`src/rtl/gpio_pkg.sv`:
```
// Constants shared by the GPIO register block and its input-conditioning stage.
package gpio_pkg;

  localparam logic [1:0] GPIO_MODE_HIZ = 2'b00;
  localparam logic [1:0] GPIO_MODE_OUT = 2'b01;
  localparam logic [1:0] GPIO_MODE_IN  = 2'b10;

  localparam int unsigned GPIO_MAX_PINS = 16;

  // True when a pin's 2-bit mode field selects input mode.
  function automatic logic gpio_is_input(input logic [1:0] mode);
    return mode == GPIO_MODE_IN;
  endfunction

endpackage

```
`src/rtl/gpio_debounce_bit.sv`:
```
// One pin: pad synchronizer, stability counter, accepted level and edge pulses.
module gpio_debounce_bit #(
  parameter int unsigned SYNC_STAGES     = 2,
  parameter int unsigned DEBOUNCE_CYCLES = 16,
  parameter int unsigned CNT_W           = $clog2(DEBOUNCE_CYCLES + 1)
) (
  input  logic clk,
  input  logic rst,
  input  logic pad,
  input  logic en,
  output logic level,
  output logic rise,
  output logic fall
);

  localparam logic [CNT_W-1:0] CNT_MAX = CNT_W'(DEBOUNCE_CYCLES - 1);

  logic [SYNC_STAGES-1:0] sync_q;
  logic                   sync;
  logic [CNT_W-1:0]       cnt_q, cnt_d;
  logic                   stable_q, stable_d;
  logic                   rise_d, fall_d;

  assign sync = sync_q[SYNC_STAGES-1];

  // Synchronizer runs every clock regardless of pin mode.
  always_ff @(posedge clk or posedge rst) begin
    if (rst) begin
      sync_q <= '0;
    end else begin
      sync_q <= {sync_q[SYNC_STAGES-2:0], pad};
    end
  end

  // Accept a new level only after it differs for DEBOUNCE_CYCLES sync cycles.
  always_comb begin
    cnt_d    = cnt_q;
    stable_d = stable_q;
    if (!en) begin
      cnt_d = '0;
    end else if (sync == stable_q) begin
      cnt_d = '0;
    end else if (cnt_q == CNT_MAX) begin
      stable_d = sync;
      cnt_d    = '0;
    end else begin
      cnt_d = cnt_q + CNT_W'(1);
    end
    rise_d = stable_d & ~stable_q;
    fall_d = ~stable_d & stable_q;
  end

  always_ff @(posedge clk or posedge rst) begin
    if (rst) begin
      cnt_q    <= '0;
      stable_q <= 1'b0;
      rise     <= 1'b0;
      fall     <= 1'b0;
    end else begin
      cnt_q    <= cnt_d;
      stable_q <= stable_d;
      rise     <= rise_d;
      fall     <= fall_d;
    end
  end

  assign level = stable_q;

endmodule

```
`src/rtl/gpio_in_debounce.sv`:
```
// GPIO input conditioning: per-pin debounce plus sticky, maskable edge interrupts.
module gpio_in_debounce
  import gpio_pkg::*;
#(
  parameter int unsigned NUM_PINS        = 2,
  parameter int unsigned SYNC_STAGES     = 2,
  parameter int unsigned DEBOUNCE_CYCLES = 16
) (
  input  logic                  clk,
  input  logic                  rst,
  input  logic [NUM_PINS-1:0]   pad_i,
  input  logic [2*NUM_PINS-1:0] mode_i,
  input  logic [NUM_PINS-1:0]   irq_en_i,
  input  logic [NUM_PINS-1:0]   irq_clr_i,
  output logic [NUM_PINS-1:0]   pin_o,
  output logic [NUM_PINS-1:0]   rise_o,
  output logic [NUM_PINS-1:0]   fall_o,
  output logic [NUM_PINS-1:0]   irq_pend_o,
  output logic                  irq_o
);

  localparam int unsigned CNT_W = $clog2(DEBOUNCE_CYCLES + 1);

  logic [NUM_PINS-1:0] filt_en;
  logic [NUM_PINS-1:0] pend_d;

  for (genvar k = 0; k < NUM_PINS; k++) begin : g_pin
    assign filt_en[k] = gpio_is_input(mode_i[2*k +: 2]);

    gpio_debounce_bit #(
      .SYNC_STAGES     (SYNC_STAGES),
      .DEBOUNCE_CYCLES (DEBOUNCE_CYCLES),
      .CNT_W           (CNT_W)
    ) u_bit (
      .clk   (clk),
      .rst   (rst),
      .pad   (pad_i[k]),
      .en    (filt_en[k]),
      .level (pin_o[k]),
      .rise  (rise_o[k]),
      .fall  (fall_o[k])
    );
  end

  // A new enabled edge outranks a clear arriving in the same cycle.
  always_comb begin
    pend_d = (irq_pend_o & ~irq_clr_i) | ((rise_o | fall_o) & irq_en_i);
  end

  always_ff @(posedge clk or posedge rst) begin
    if (rst) begin
      irq_pend_o <= '0;
    end else begin
      irq_pend_o <= pend_d;
    end
  end

  assign irq_o = |irq_pend_o;

endmodule

```
`config.mk`:
```
export PLATFORM = asap7
export DESIGN_NAME = gpio_in_debounce
export DESIGN_NICKNAME = d
export VERILOG_FILES = /design/src/rtl/gpio_pkg.sv /design/src/rtl/gpio_debounce_bit.sv /design/src/rtl/gpio_in_debounce.sv
export SDC_FILE = /design/constraint.sdc
export NUM_CORES = 1
export LEC_CHECK = 0
export ABC_CLOCK_PERIOD_IN_PS = 140
export BUFFER_PORTS_ARGS = -buffer_cell BUFx2_ASAP7_75t_R
export CAP_MARGIN = 25
export CORE_ASPECT_RATIO = 1.4
export CORE_MARGIN = 1
export CORE_UTILIZATION = 52
export CORNER = BC
export DETAILED_ROUTE_END_ITERATION = 8
export GPL_TIMING_DRIVEN = 0
export HOLD_SLACK_MARGIN = 10.0
export PLACE_DENSITY_LB_ADDON = 0.3
export SLEW_MARGIN = 15
export SYNTH_ARGS = -nofsm -noshare
export SYNTH_HDL_FRONTEND = slang
export SYNTH_SLANG_ARGS = --single-unit
```
`constraint.sdc`:
```
# times in ps, capacitances in fF
create_clock -name clk -period 140 [get_ports clk]
set_input_delay 28 -clock clk [delete_from_list [all_inputs] [get_ports clk]]
set_output_delay 28 -clock clk [all_outputs]
set_load 0.5 [all_outputs]
```
# Word-level counts from Yosys, hierarchy flattened
# Index checks and enable logic that the tools add are counted.
# Widths: inputs -> output; s select.
totals:
  ff_bits: 22
  in_bits: 12
  output_inout_bits: 9
  wordCells: 45
classes:
  add_sub_neg: 2
  n_eq_ne: 6
  muxes: 12
  bitwise_logic: 13
  n_reduce_logical: 1
op_table:
  columns: ["operator", "count"]
  rows:
  - ["$mux 5", 6]
  - ["$add 5x1->5 const B", 2]
  - ["$eq 5x4->1 const B", 2]
  - ["$mux 1", 6]
  - ["$and 1x1->1", 4]
  - ["$and 2x2->2", 2]
  - ["$eq 2x2->1 const B", 2]
  - ["$not 1->1", 4]
  - ["$or 2x2->2", 2]
  - ["$eq 1x1->1", 2]
  - ["$not 2->2", 1]
  - ["$reduce_or 2->1", 1]

# Depth between registers and ports, before layout
# Gate-level depths: netlist of the first run.
depth:
  ltp_word: 6
  depth_mapped: 3
  depth_no_buf: 3

# By module
# A second synthesis of the first run with hierarchy kept.
unflattened:
  cells_unflattened: 89
  hier_area_um2: 13.793
modules_own_cells:
  columns: ["module", "n_inst", "cells_each", "area_each_um2", "seq_area_each_um2"]
  rows:
  - ["gpio_debounce_bit", 2, 36, 5.992, 3.791]
  - ["gpio_in_debounce", 1, 17, 1.808, 0.758]

# Least setup slack after synthesis of the first run
# Ideal clock, no wire load.
synth_timing:
  path_kind: "register to register"
  start: "register g_pin[0].u_bit.cnt_q[0]"
  end: "register g_pin[0].u_bit.stable_q"
  setup_time_ps: 5.2
  arrival_time_ps: 132.8
  required_ps: 134.8
  path_slack_ps: 2.0
  path_stages_with_launch: 4
  path_buffers: 0
  period_less_slack_ps: 138.0
  cell_sequence: "DFFASRHQNx1 > OR4x1 > OR5x1 > OA21x2"
synth_between:
  elab_chain_cells: 4
synth_rtl:
  columns: ["element", "line", "source"]
  rows:
  - ["start, declared", "gpio_debounce_bit.sv:20", "logic [CNT_W-1:0] cnt_q, cnt_d;"]
  - ["start signal, assigned", "gpio_debounce_bit.sv:60", "cnt_q <= cnt_d;"]
  - ["$eq 5x4->1", "gpio_debounce_bit.sv:43", "end else if (cnt_q == CNT_MAX) begin"]
  - ["$mux 1", "gpio_debounce_bit.sv:43", null]
  - ["$mux 1", "gpio_debounce_bit.sv:41", "end else if (sync == stable_q) begin"]
  - ["$mux 1", "gpio_debounce_bit.sv:39", "if (!en) begin"]
  - ["net g_pin[0].u_bit.stable_d", "gpio_debounce_bit.sv:21", "logic stable_q, stable_d;"]
  - ["end signal, assigned", "gpio_debounce_bit.sv:61", "stable_q <= stable_d;"]
  - ["end, declared", "gpio_debounce_bit.sv:21", null]
# The timed path passes the listed nets, and every way through them passes these cells.

# Worst setup path after layout of the first run
layout_timing:
  start: "register g_pin[0].u_bit.stable_q"
  end: "register g_pin[0].u_bit.cnt_q[2]"
layout_between:
  elab_chain_cells: 3
layout_rtl:
  columns: ["element", "line"]
  rows:
  - ["$eq 1x1->1", "gpio_debounce_bit.sv:41"]
  - ["$mux 5", "gpio_debounce_bit.sv:41"]
  - ["$mux 5", "gpio_debounce_bit.sv:39"]
  - ["net g_pin[0].u_bit.cnt_d[2]", "gpio_debounce_bit.sv:20"]
# The timed path passes the listed nets, and every way through them passes these cells.

==> run summary, run 1 <==
The flow ran to the end, and the final reports show no timing, DRC or antenna violations. For the count of yosys warnings during synthesis, the log shows 1. The critical path starts at g_pin[0].u_bit.level$_DFF_PP0_. The tools report the number of nets with antenna violations after routing as 0.

In this run the static leakage power is 9.63 nW. The tools report the first-pass iteration count of the detailed router as 2. The transition at the pin with the smallest max-transition slack was 131 ps; the floorplan die height was 8.16 microns.

Along the worst path, the maximum fanout reaches 5. In the finished design, the share of the clock period the worst path needs comes to 99.7%. The min-delay analysis places its worst path in the category primary input to flop. The worst setup path is launched from a flop. The share of layout cells above drive strength 1 was 38.8%.

The worst path arrival time is 164 ps, and the floorplan die width is 6.40 microns. For this block, the initial DRC count from the detailed router was 14. Final total power: 0.000313 W. The mean area per synthesized cell was 0.152 sq um.

Primary flip-flop cell chosen by synthesis mapping: DFFASRHQNx1. The congestion estimate from routability-driven global placement came to 0.479. For this run, design rule violations remaining after detail routing come to 0. The count of buffers added on input and output ports is 20.

In the routed layout, each cell is associated on average with a via count of 4.87. The total length of routed M3 wires is 127 microns, and the delay of the slowest cell on the worst path is 48 ps. The initial cell density of the core was 54.3%. TritonCTS built the clock tree. Setup repair after global routing could not meet its margin everywhere.

The amount of wire on M4 after detailed routing is 12 microns. Number of top-level pins: 21. The tools report the required time of the worst setup path as 164 ps. Critical register-to-register path startpoint: g_pin[0].u_bit.level$_DFF_PP0_.

In this run the clock root is driven by a BUFx2. In this run the tightest slew margin relative to its limit is 58.9%. Slowest library cell on the worst path: DFFASRHQNx1.

Sorting the synthesized cells by area gives the leading types as DFFASRHQNx1 (59%), AND3x1 (7.4%), INVx1 (6.5%). For the worst-skew pair, the clock arrives at the later sink with an insertion delay of 34 ps. The run gives 22 as the number of clock sinks seen by CTS. The maximum level of the CTS H-tree was 1; the number of buffers on the longest clock path was 2. The logs give 0 for the number of pins exceeding their max-slew limit in the final report and 93 for the synthesized instance count. The tools report the total detailed-routing wirelength as 229 microns.

After the last flow step, the layout net total stands at 165. The run gives 0 ps as the accumulated negative setup slack. The total power divided by cell area was 15900 mW/mm^2. The logs give 17 for the post-synthesis cell type count and 0 for the number of diodes added for antenna fixing.

Hold path startpoint: irq_en_i[0]. Clock skew on the completed layout was measured at 1.25 ps. The post-synthesis instance area was 14.1 sq um; the largest net degree at the start of global routing was 23. The per-cell routed wire length was 1.17 microns; the estimated wirelength of the detail-placed design was 166 microns. The area growth from synthesis to layout is 39.5%. For the number of global-route vias before repair, the log shows 943. The number of CTS-inserted buffers was 3. The first global-routing pass estimated 377 microns of wire. The all-layer global routing usage came out at 5.53%. Walking the worst path, the cells encountered are BUFx3 -> XOR2x2 -> AND3x4 -> AND3x1. Hold violation total from the final report: 0. The synthesized design spends more area on one cell type than any other, namely DFFASRHQNx1. The routed length on M2 was 83 microns; the final setup violation count was 0. The worst setup path is captured at a flop.

Kind of critical path: flop to flop. IR analysis of the VDD net gives a maximum drop of 6750 uV. The die covers 52.2 sq um. The routed design could run at a clock period as short as 140 ps. The total area inside the core boundary comes to 26.0 sq um. Clock-pin slew was measured on the worst setup and hold paths at 27 ps. The share of synthesized area in the top cell type comes to 59.2%. In the post-synthesis netlist, the cell with the most instances is DFFASRHQNx1. For this block, the via count after detailed routing is 954.

After floorplanning, the core was divided into 22 placement rows. Synthesis inferred 22 register bits. Sequential cells were found to cover 59.2% of the synthesized design area.

The post-synthesis async set-or-reset flop share came out at 100%. Summed over all layers, the global routing overflow is 0. For the max capacitance violation total, the log shows 0. The commonest cells after synthesis are DFFASRHQNx1 (22), INVx1 (21), AND3x1 (12).

The tools report the maximum clock frequency as 7160 MHz.
[placed cells by master, fill, tap and decap left out]
master and n:
OR4x1 2, INVx1 21, AO21x1 2, AND3x1 10, OA21x2 4, TIEHIx1 22, BUFx8 1, BUFx3 18
AND5x1 2, OR5x1 2, AND2x2 4, NOR2x1 4, XOR2x2 4, BUFx2 25, DFFASRHQNx1 22, OAI21x1 2
OR3x1 1, AND3x4 2, OR3x4 1, NAND2x1 3
[layer usage]
layer | track usage (%) | vias to the layer above | part of all wire (%)
M7 | 0 | - | 0
M6 | 0 | 0 | 0
M5 | 2.58 | 0 | 2.6
M4 | 1.27 | 7 | 5.2
M3 | 12.1 | 38 | 55
M2 | 10.9 | 525 | 36
M1 | - | 384 | -
[sequential cells by signal (all words and copies together) (netlist names)]
register,flops
g_pin.u_bit.fall,2
g_pin.u_bit.cnt_q,10
g_pin.u_bit.level,2
g_pin.u_bit.rise,2
g_pin.u_bit.sync_q,4
irq_pend_o,2
[worst paths after layout]
check	end	cells after the start	slack [ps]
max	g_pin[0].u_bit.cnt_q[2]$_DFF_PP0_	4	0.4
min	irq_pend_o[0]$_DFF_PP0_	3	12
max reg2reg	g_pin[0].u_bit.cnt_q[2]$_DFF_PP0_	4	0.4
min reg2reg	g_pin[1].u_bit.sync_q[1]$_DFF_PP0_	1	32
max in group asynchronous	g_pin[0].u_bit.cnt_q[3]$_DFF_PP0_	2	96
min in group asynchronous	irq_pend_o[0]$_DFF_PP0_	2	20
[power breakdown]
part / internal [W] / total [W] / switching (W)
logic: 0.0000164 / 0.0000361 / 0.0000196
clock network: 0.0000613 / 0.000132 / 0.0000703
registers: 0.000142 / 0.000145 / 0.00000300
[cells by family after synthesis]
kind of cell | after synthesis | share of synthesized area, %
AOI/OAI and AO/OA | 8 | 5.79
other | 1 | 0.310
buffers and inverters | 27 | 9.62
DFF | 22 | 59.2
xor gates and xnor gates | 4 | 4.55
and+or+nand+nor | 31 | 20.6
[final cells by class]
type                            instances  area, sq um
Multi-Input combinational cell         43         4.59
Fill cell                             139         6.31
Inverter                               21        0.919
Clock buffer                            4        0.394
Sequential cell                        22         8.34
Timing Repair Buffer                   40         3.18
Tie cell                               22        0.962
Tap cell                               44         1.28
[worst max-delay path: cells and delay by family, from the launching register on]
family	cells	cell delay [ps]
and+or+nand+nor	2	39
DFF	1	48
buffers and inverters	1	18
xor gates and xnor gates	1	24
[metrics by stage]
stage | setup slack [ps] | hold slack (ps) | cell area, sq um | cells | utilization, %
detailed placement | -3.45 | 29.1 | 17.8 | 178 | 68.4
CTS | 0.242 | 12.4 | 19.4 | 194 | 74.7
global placement | -2.48 | 29.0 | 17.8 | 178 | 68.4
global route | -3.56 | 11.5 | 19.7 | 196 | 75.7
floorplan | 1.99 | 18.0 | 15.0 | 114 | -
finish | 0.367 | 11.6 | 19.7 | 196 | 75.7
[repair_timing]
item / in CTS / in global routing
setup endpoints to repair: 8 / 15
setup buffers: 10 / 4
endpoints found under the hold margin: 4 / 0
gates resized for setup: 4 / 4
cloned: 0 / 0
pin swaps: 1 / 4
hold buffers: 6 / 0
No activity file was read; power rests on OpenSTA's default activity.
==> run 2: changes to the inputs <==
- PLACE_DENSITY: unset -> 0.81
- PLACE_DENSITY_LB_ADDON: 0.3 -> unset
==> run 2 against run 1 <==
  * The run now ends with negative setup slack unresolved
  * Sequential cell count did not move
  * Routed wire length decreased by 1.3%
  * Critical path depth shrank 1
  * Critical path type is now flop to output port
==> run summary, run 2 (same netlist as run 1, synthesis figures left out) <==
The floorplan die height works out to 8.16 microns (unchanged). For the hold violation total from the final report, the log shows 0 (unchanged). The cell sitting at the root of the clock tree is a BUFx2. The final cell utilization of the core came out at 76.0% (+0.34 points). The run gives 60.2% (+1.3 points) as the headroom to the max-slew limit. The run gives 5.61% (+0.083 points) as the all-layer global routing usage.

The run gives 54.3% (unchanged) as the initial cell density of the core. The per-cell routed wire length is 1.14 microns (-2.3%). The core footprint was 26.0 sq um (unchanged).

The number of nets in the finished design is 168 (+1.8%), and the number of clock sinks seen by CTS is 22 (unchanged). Required time of the worst setup path: 112 ps (-52 ps). The depth of the worst hold-timing path came out at 3 (unchanged). The largest registers in the layout are g_pin.u_bit.cnt_q: 10 flops, g_pin.u_bit.sync_q: 4 flops. The post-CTS clock slew at the launch and capture registers of the worst setup and hold paths came out at 25 ps (-2 ps). Number of diodes added for antenna fixing: 0 (unchanged). The worst path arrival time is 123 ps (-41 ps). Count of buffer and inverter cells on the critical path: 3 (+2).

In the layout the commonest cells are BUFx2 (27), DFFASRHQNx1 (22), TIEHIx1 (22), INVx1 (19), BUFx3 (19). The logs give 955 (+1.3%) for the number of global-route vias before repair and 125 (-10%) for the filler cell count. The run gives 163 microns (-2.2%) as the estimated wirelength of the detail-placed design. For the number of cell rows, the log shows 22 (unchanged). Path class of the lowest-slack min-delay path: primary input to flop.

Number of flip-flops in the largest register: 10 (unchanged). The largest net degree at the start of global routing was 23 (unchanged); the path depth of the worst reg2reg path was 4 (unchanged). The maximum level of the CTS H-tree is 1 (unchanged), and the delay of the slowest cell on the worst path is 53 ps (+5 ps). The leakage power total was 9.82 nW (+2.0%); the total stage count of the critical path was 3 (-1).

Number of top-level pins: 21 (unchanged). Leaving out fill and tap cells, the most frequent cell in the layout is BUFx2. For the via count of the routed design, the log shows 953 (-0.10%).

The tools report the number of CTS-inserted buffers as 3 (unchanged). The total detailed-routing wirelength is 226 microns (-1.3%), and the number of remaining DRC errors is 0 (unchanged). The final hold slack came out at 13.6 ps (+1.94 ps). Total power divided by cell area: 14100 mW/mm^2 (-12%). STA classifies the critical path endpoint as an output port.

The floorplan die width was 6.40 microns (unchanged). The via density per instance was 4.81 (-1.1%). The logs give -3.44 ps (+0.00159 ps) for the setup slack after placement and 2.55 ps (+1.30 ps) for the clock skew. The final total power came out at 0.000278 W (-11%). TritonCTS built the clock tree.

Die outline area: 52.2 sq um (unchanged). The register ranked first by flip-flop count is g_pin.u_bit.cnt_q. The tools report the final non-filler cell area as 19.8 sq um (+0.44%).

The run finished, with violations left. The tools report the type of element launching the critical path as a flop. For the maximum clock frequency, the log shows 6640 MHz (-7.3%). The logs give 0 (unchanged) for the total congestion overflow after global routing and 0 (unchanged) for the number of nets with antenna violations after routing. The final setup violation count came out at 11 (+11). Setup repair after global routing could not meet its margin everywhere.

Number of buffers on the longest clock path: 2 (unchanged). The total placed instance area was 17.8 sq um (unchanged). The period utilization is 108% (+7.9 points).

The kind of critical path is flop to output port. Walking the worst path, the cells encountered are INVx2 -> BUFx3 -> BUFx3. The checks that failed: negative setup slack. The kind of cell adding the most delay to the critical path was flip-flops. The shortest clock period the worst path allows after layout was 151 ps (+11.0 ps). The slowest library cell on the worst path is DFFASRHQNx1.

The peak supply drop was 6250 uV (-7.5%); the top fanout value on the critical path was 3 (-2). The tools report the number of pins exceeding their max-slew limit in the final report as 0 (unchanged). In this design, the critical path's most frequently occurring cell is BUFx3.

The share of layout cells above drive strength 1 was 40.9% (+2.1 points); the source-to-sink clock delay at the later pin of the worst-skew pair was 34 ps (about the same). The max capacitance violation total is 0 (unchanged), and the weighted congestion reported at the end of routability-driven placement is 0.465 (-2.9%). The wire length of the first global-routing pass was 377 microns (unchanged); the signed area change from the synthesized netlist to the final layout was 40.1%. Transition at the pin with the smallest max-transition slack: 127 ps (-4.07 ps). The final worst setup slack was -10.7 ps (-11.0 ps); the iteration-0 DRC count of the detailed router was 4 (-10). The tools report the first-pass iteration count of the detailed router as 2 (unchanged).

The number of port buffers works out to 20 (unchanged).
-- run 2: cell count changes in the layout (fill, tap and decap cells not counted), sizes merged --
| cell | change |
|---|---|
| BUF | +2 |
-- run 2: path summary, 6_finish.rpt --
check                                                   start                                 end  slack (ps)
max                            g_pin[1].u_bit.level$_DFF_PP0_                            pin_o[1]         -11
min                                                  pad_i[1]  g_pin[1].u_bit.sync_q[0]$_DFF_PP0_          14
max reg2reg                    g_pin[1].u_bit.level$_DFF_PP0_   g_pin[1].u_bit.cnt_q[4]$_DFF_PP0_          -7
min reg2reg                g_pin[0].u_bit.sync_q[0]$_DFF_PP0_  g_pin[0].u_bit.sync_q[1]$_DFF_PP0_          32
max in group asynchronous                                 rst   g_pin[0].u_bit.cnt_q[4]$_DFF_PP0_          98
min in group asynchronous                                 rst  g_pin[1].u_bit.sync_q[0]$_DFF_PP0_          21
-- run 2: metrics by stage --
stage	cells	setup TNS [ps]
detailed placement	178	-5.63
CTS	195	-24.1
finish	198	-43.9
global placement	178	-3.78
global route	198	-76.6
floorplan	114	0
-- run 2: per-layer routing --
metal / global-route usage, % / vias to the layer above / wire, microns
M1: - / 389 / -
M2: 11.1 / 505 / 74
M3: 12.1 / 51 / 125
M4: 1.83 / 8 / 17
M5: 2.34 / 0 / 8
M6: 0 / 0 / 0
M7: 0 / - / 0
-- run 2: power by group --
part / total, W / switching [W] / internal, W
clock network: 0.0000946 / 0.0000651 / 0.0000294
registers: 0.000146 / 0.00000318 / 0.000142
logic: 0.0000378 / 0.0000198 / 0.0000180
-- run 2: area by class of cell --
cell class / count / area, sq um / area share [%]
inverter: 21 / 0.948 / 4.80
tie: 22 / 0.962 / 4.87
buffer: 2 / 0.175 / 0.886
clock buffer: 3 / 0.219 / 1.11
tap: 44 / 1.28 / 6.49
timing repair buffer: 41 / 3.24 / 16.4
multi-input combinational: 43 / 4.59 / 23.2
sequential: 22 / 8.34 / 42.2
-- run 2: tightest hold or removal path, stage by stage --
cell   delay [ps]
BUFx2          10
BUFx2          12
BUFx2          12
-- run 2: repair_timing --
action / CTS / global route
endpoints found under the setup margin: 5 / 13
endpoints found under the hold margin: 4 / 0
hold buffers: 6 / 0
gates resized for setup: 6 / 4
setup buffers: 9 / 6
pin swaps: 2 / 8
==> run 3: changes to the inputs <==
- SETUP_SLACK_MARGIN: unset -> 50.0
- SKIP_LAST_GASP: unset -> 1
- SYNTH_HIERARCHICAL: unset -> 1
- SYNTH_MINIMUM_KEEP_SIZE: unset -> 0
==> run 3 against run 2 <==
  * The run still ends with negative setup slack unresolved
  * Synthesized area fell by 2.2%
  * Highest routed layer unchanged
  * Cell count rose by 1.0%
  * Clock power rose by 41%
  * Sequential share of layout area fell by 0.52 points
  * Die area fell by 1.6%
  * Critical path type unchanged
==> run summary, run 3 <==
The run finished, with violations left. The final reports fail on negative setup slack. The peak supply drop came out at 7550 uV (+21%).

The number of remaining DRC errors is 0 (unchanged). Setup repair after global routing could not meet its margin everywhere. The tools report the destination of the critical timing path as irq_o.

The kind of critical path was flop to output port. The tools report the hold violation total from the final report as 0 (unchanged). The tools report the element type at the critical path end as an output port. For the die outline area, the log shows 51.4 sq um (-1.6%). The main combinational cell family by area after synthesis is simple AND/OR/NAND/NOR gates.

For the final worst setup slack, the log shows -0.0814 ps (+10.6 ps). The number of flip-flops in the largest register was 10 (unchanged); the post-synthesis cell type count was 14 (-3). The source-to-sink clock delay at the later pin of the worst-skew pair was 35 ps (+2 ps); the per-cell routed wire length was 1.19 microns (+4.3%).

Number of diodes added for antenna fixing: 0 (unchanged). Ranked by flip-flop count, first place goes to g_pin.u_bit/cnt_q. Path depth of the worst reg2reg path: 4 (unchanged).

The number of port buffers is 20 (unchanged), and the share of layout cells above drive strength 1 is 44.2% (+3.3 points). The count of yosys warnings during synthesis was 34 (+33). Critical register-to-register path startpoint: g_pin[0].u_bit/level$_DFF_PP0_. The run gives 4.49 sq um (-2.2%) as the multi-input gate area in the final layout.

The library cell with the largest summed area after synthesis is DFFASRHQNx1. The most critical setup path has its startpoint at irq_pend_o[1]$_DFF_PP0_. The number of nets in the finished design is 169 (+0.60%), and the share of the synthesized area in the top cell type is 60.5% (+1.3 points).

The total power divided by cell area is 16000 mW/mm^2 (+13%). Primary flip-flop cell chosen by synthesis mapping: DFFASRHQNx1. The tools report the wire length of the first global-routing pass as 389 microns (+3.2%).

The period utilization is 100% (-7.6 points), and the area share of and/or/nand/nor cells after synthesis is 20.9% (+0.35 points). The post-synthesis register bit count came out at 22 (unchanged). The logs give 8.34 sq um (unchanged) for the sequential cell area and 78.0% (+1.9 points) for the final cell utilization of the core.

The final non-filler cell area is 20.0 sq um (+1.3%). The via density per instance is 4.96 (+2.9%), and the shortest clock period the worst path allows after layout is 140 ps (-10.6 ps). The first-pass iteration count of the detailed router was 2 (unchanged); the signed area change from the synthesized netlist to the final layout was 45.0%. The logs give 0 (unchanged) for the total congestion overflow after global routing and 116 (-7.2%) for the filler cell count. The setup slack after placement is 0.832 ps (+4.28 ps).

The mean area per synthesized cell was 0.155 sq um (+2.2%). The weighted congestion reported at the end of routability-driven placement is 0.521 (+12%). Top fanout value on the critical path: 2 (-1).

Sorting the synthesized cells by how often they occur yields DFFASRHQNx1 (22), INVx1 (19), AND3x1 (14). The floorplan die width was 6.35 microns (-0.75%); the maximum clock frequency was 7140 MHz (+7.6%). The initial cell density of the core was 53.8% (-0.51 points).

The floorplan die height is 8.09 microns (-0.82%), and the maximum level of the CTS H-tree is 1 (unchanged). DFFASRHQNx1 is the most common cell in the netlist. The synthesized instance count is 89 (-4.3%). For the worst path arrival time, the log shows 112 ps (-11 ps).

The part of the Yosys area used for sequential elements was 60.5% (+1.3 points). After synthesis, the cell types taking the most area are DFFASRHQNx1 (60%), AND3x1 (8.9%), INVx1 (6.0%). The parity-gate share of the synthesized area counting xor and xnor cells was 4.65% (+0.10 points). The tools report the estimated wirelength of the detail-placed design as 159 microns (-2.2%). The synthesized-area fraction occupied by ao, oa, aoi and oai cells came out at 6.13% (+0.34 points). The tools report the required time of the worst setup path as 112 ps (about the same). The tree is rooted in a BUFx2. The total placed instance area came out at 17.4 sq um (-2.2%). The path class of the tightest hold or removal check is primary input to flop.

The post-CTS clock slew at the launch and capture registers of the worst setup and hold paths is 26 ps (about the same), and the transition at the pin with the smallest max-transition slack is 63.4 ps (-63.9 ps). Via count of the routed design: 991 (+4.0%). The logs give 80.2% (+20 points) for the headroom to the max-slew limit and 903 (-5.4%) for the number of global-route vias before repair. The number of nets with antenna violations after routing was 0 (unchanged). The clock skew came out at 2.61 ps (+0.0586 ps). The largest net degree at the start of global routing was 13 (-43%); the register-to-register path setup slack was 3 ps (+9 ps). In the final layout, the registers with the most flip-flops are g_pin.u_bit/cnt_q: 10 flops, g_pin.u_bit/sync_q: 4 flops. The post-synthesis async set-or-reset flop share is 100% (unchanged), and the final setup violation count is 1 (-10). The endpoint identified for the worst register-to-register timing path is g_pin[0].u_bit/cnt_q[2]$_DFF_PP0_.

The number of clock sinks seen by CTS was 22 (unchanged); the number of top-level pins was 21 (unchanged). The number of pins exceeding their max-slew limit in the final report is 0 (unchanged), and the iteration-0 DRC count of the detailed router is 11 (+7). The core footprint was 25.7 sq um (-1.2%). Leakage power total: 10.4 nW (+5.6%). The synthesized-area fraction occupied by adder cells was 0% (unchanged).

TritonCTS built the clock tree. Number of cell rows: 22 (unchanged). In the layout the commonest cells are BUFx3 (25), BUFx2 (22), DFFASRHQNx1 (22), TIEHIx1 (22), INVx1 (18). All-layer global routing usage: 6.04% (+0.43 points). STA classifies the critical path startpoint as a flop. Leaving out fill and tap cells, the most frequent cell in the layout is BUFx3. The number of buffers on the longest clock path was 2 (unchanged); the post-synthesis instance area was 13.8 sq um (-2.2%). The total detailed-routing wirelength was 238 microns (+5.3%).

The max capacitance violation total was 0 (unchanged). The run gives 3 (unchanged) as the number of CTS-inserted buffers.
run 3: cell types whose count changed after synthesis, sizes merged:
cell and delta:
AND3 +2, AND5 -2, BUF -6, NAND2 +2
NOR2 -2, OR3 +2, OR5 -2, TIEHI +2
run 3: layout make-up:
type / instances / area share (%)
clock buffers: 4 / 1.97
inverters: 21 / 4.81
multi-input cells: 43 / 22.4
flip-flops and latches: 22 / 41.7
well taps: 44 / 6.41
tie cells: 22 / 4.81
repair buffers: 44 / 17.9
run 3: per-stage QoR:
step	hold slack [ps]	instances	setup TNS (ps)	total power (W)
after CTS	11.7	198	-0.642	0.000319
after detailed placement	29.1	172	0	0.000181
after global routing	10.5	200	-4.90	0.000328
after floorplan	14.9	108	0	0.000172
after global placement	29.1	172	0	0.000180
final	12.5	200	-0.0814	0.000319
run 3: kinds of logic after synthesis:
| family | after synthesis |
|---|---|
| AOI/OAI and AO/OA | 8 |
| DFF | 22 |
| buffers and inverters | 21 |
| and+or+nand+nor | 31 |
| other | 3 |
| xor gates and xnor gates | 4 |
run 3: worst min-delay path by stage:
stage | startpoint | end | slack [ps] | cells after the start
6_report | pad_i[1] | g_pin[1].u_bit/sync_q[0]$_DFF_PP0_ | 12 | 3
5_1_grt | pad_i[0] | g_pin[0].u_bit/sync_q[0]$_DFF_PP0_ | 10 | 3
4_1_cts | pad_i[0] | g_pin[0].u_bit/sync_q[0]$_DFF_PP0_ | 12 | 3
3_5_place_dp | pad_i[0] | g_pin[0].u_bit/sync_q[0]$_DFF_PP0_ | 29 | 1
3_3_place_gp | pad_i[1] | g_pin[1].u_bit/sync_q[0]$_DFF_PP0_ | 29 | 1
2_1_floorplan | rst | irq_pend_o[0]$_DFF_PP0_ | 15 | 1
run 3: per-layer routing:
layer	GRT usage [%]	routed length [microns]	share of wire, %	vias up
M7	0	0	0	-
M2	12.0	80	34	531
M5	3.01	8	3.4	0
M4	2.49	24	10	11
M1	-	-	-	384
M6	0	0	0	0
M3	12.1	124	52	65
run 3: repair_timing:
| item | CTS | global route |
|---|---|---|
| setup buffers | 14 | 2 |
| endpoints found under the setup margin | 26 | 27 |
| pin swaps | 5 | 0 |
| endpoints found under the hold margin | 26 | 0 |
| resized for setup | 10 | 2 |
| hold buffers | 8 | 0 |
run 3: where the power goes:
group	internal [W]	switching (W)
Clock	0.0000613	0.0000713
Combinational	0.0000195	0.0000225
Sequential	0.000142	0.00000233
Total	0.000223	0.0000961
run 3: critical path, stage by stage, from the launching register on:
cell and delay, ps:
DFFASRHQNx1 50, NAND2x1 13, BUFx3 13
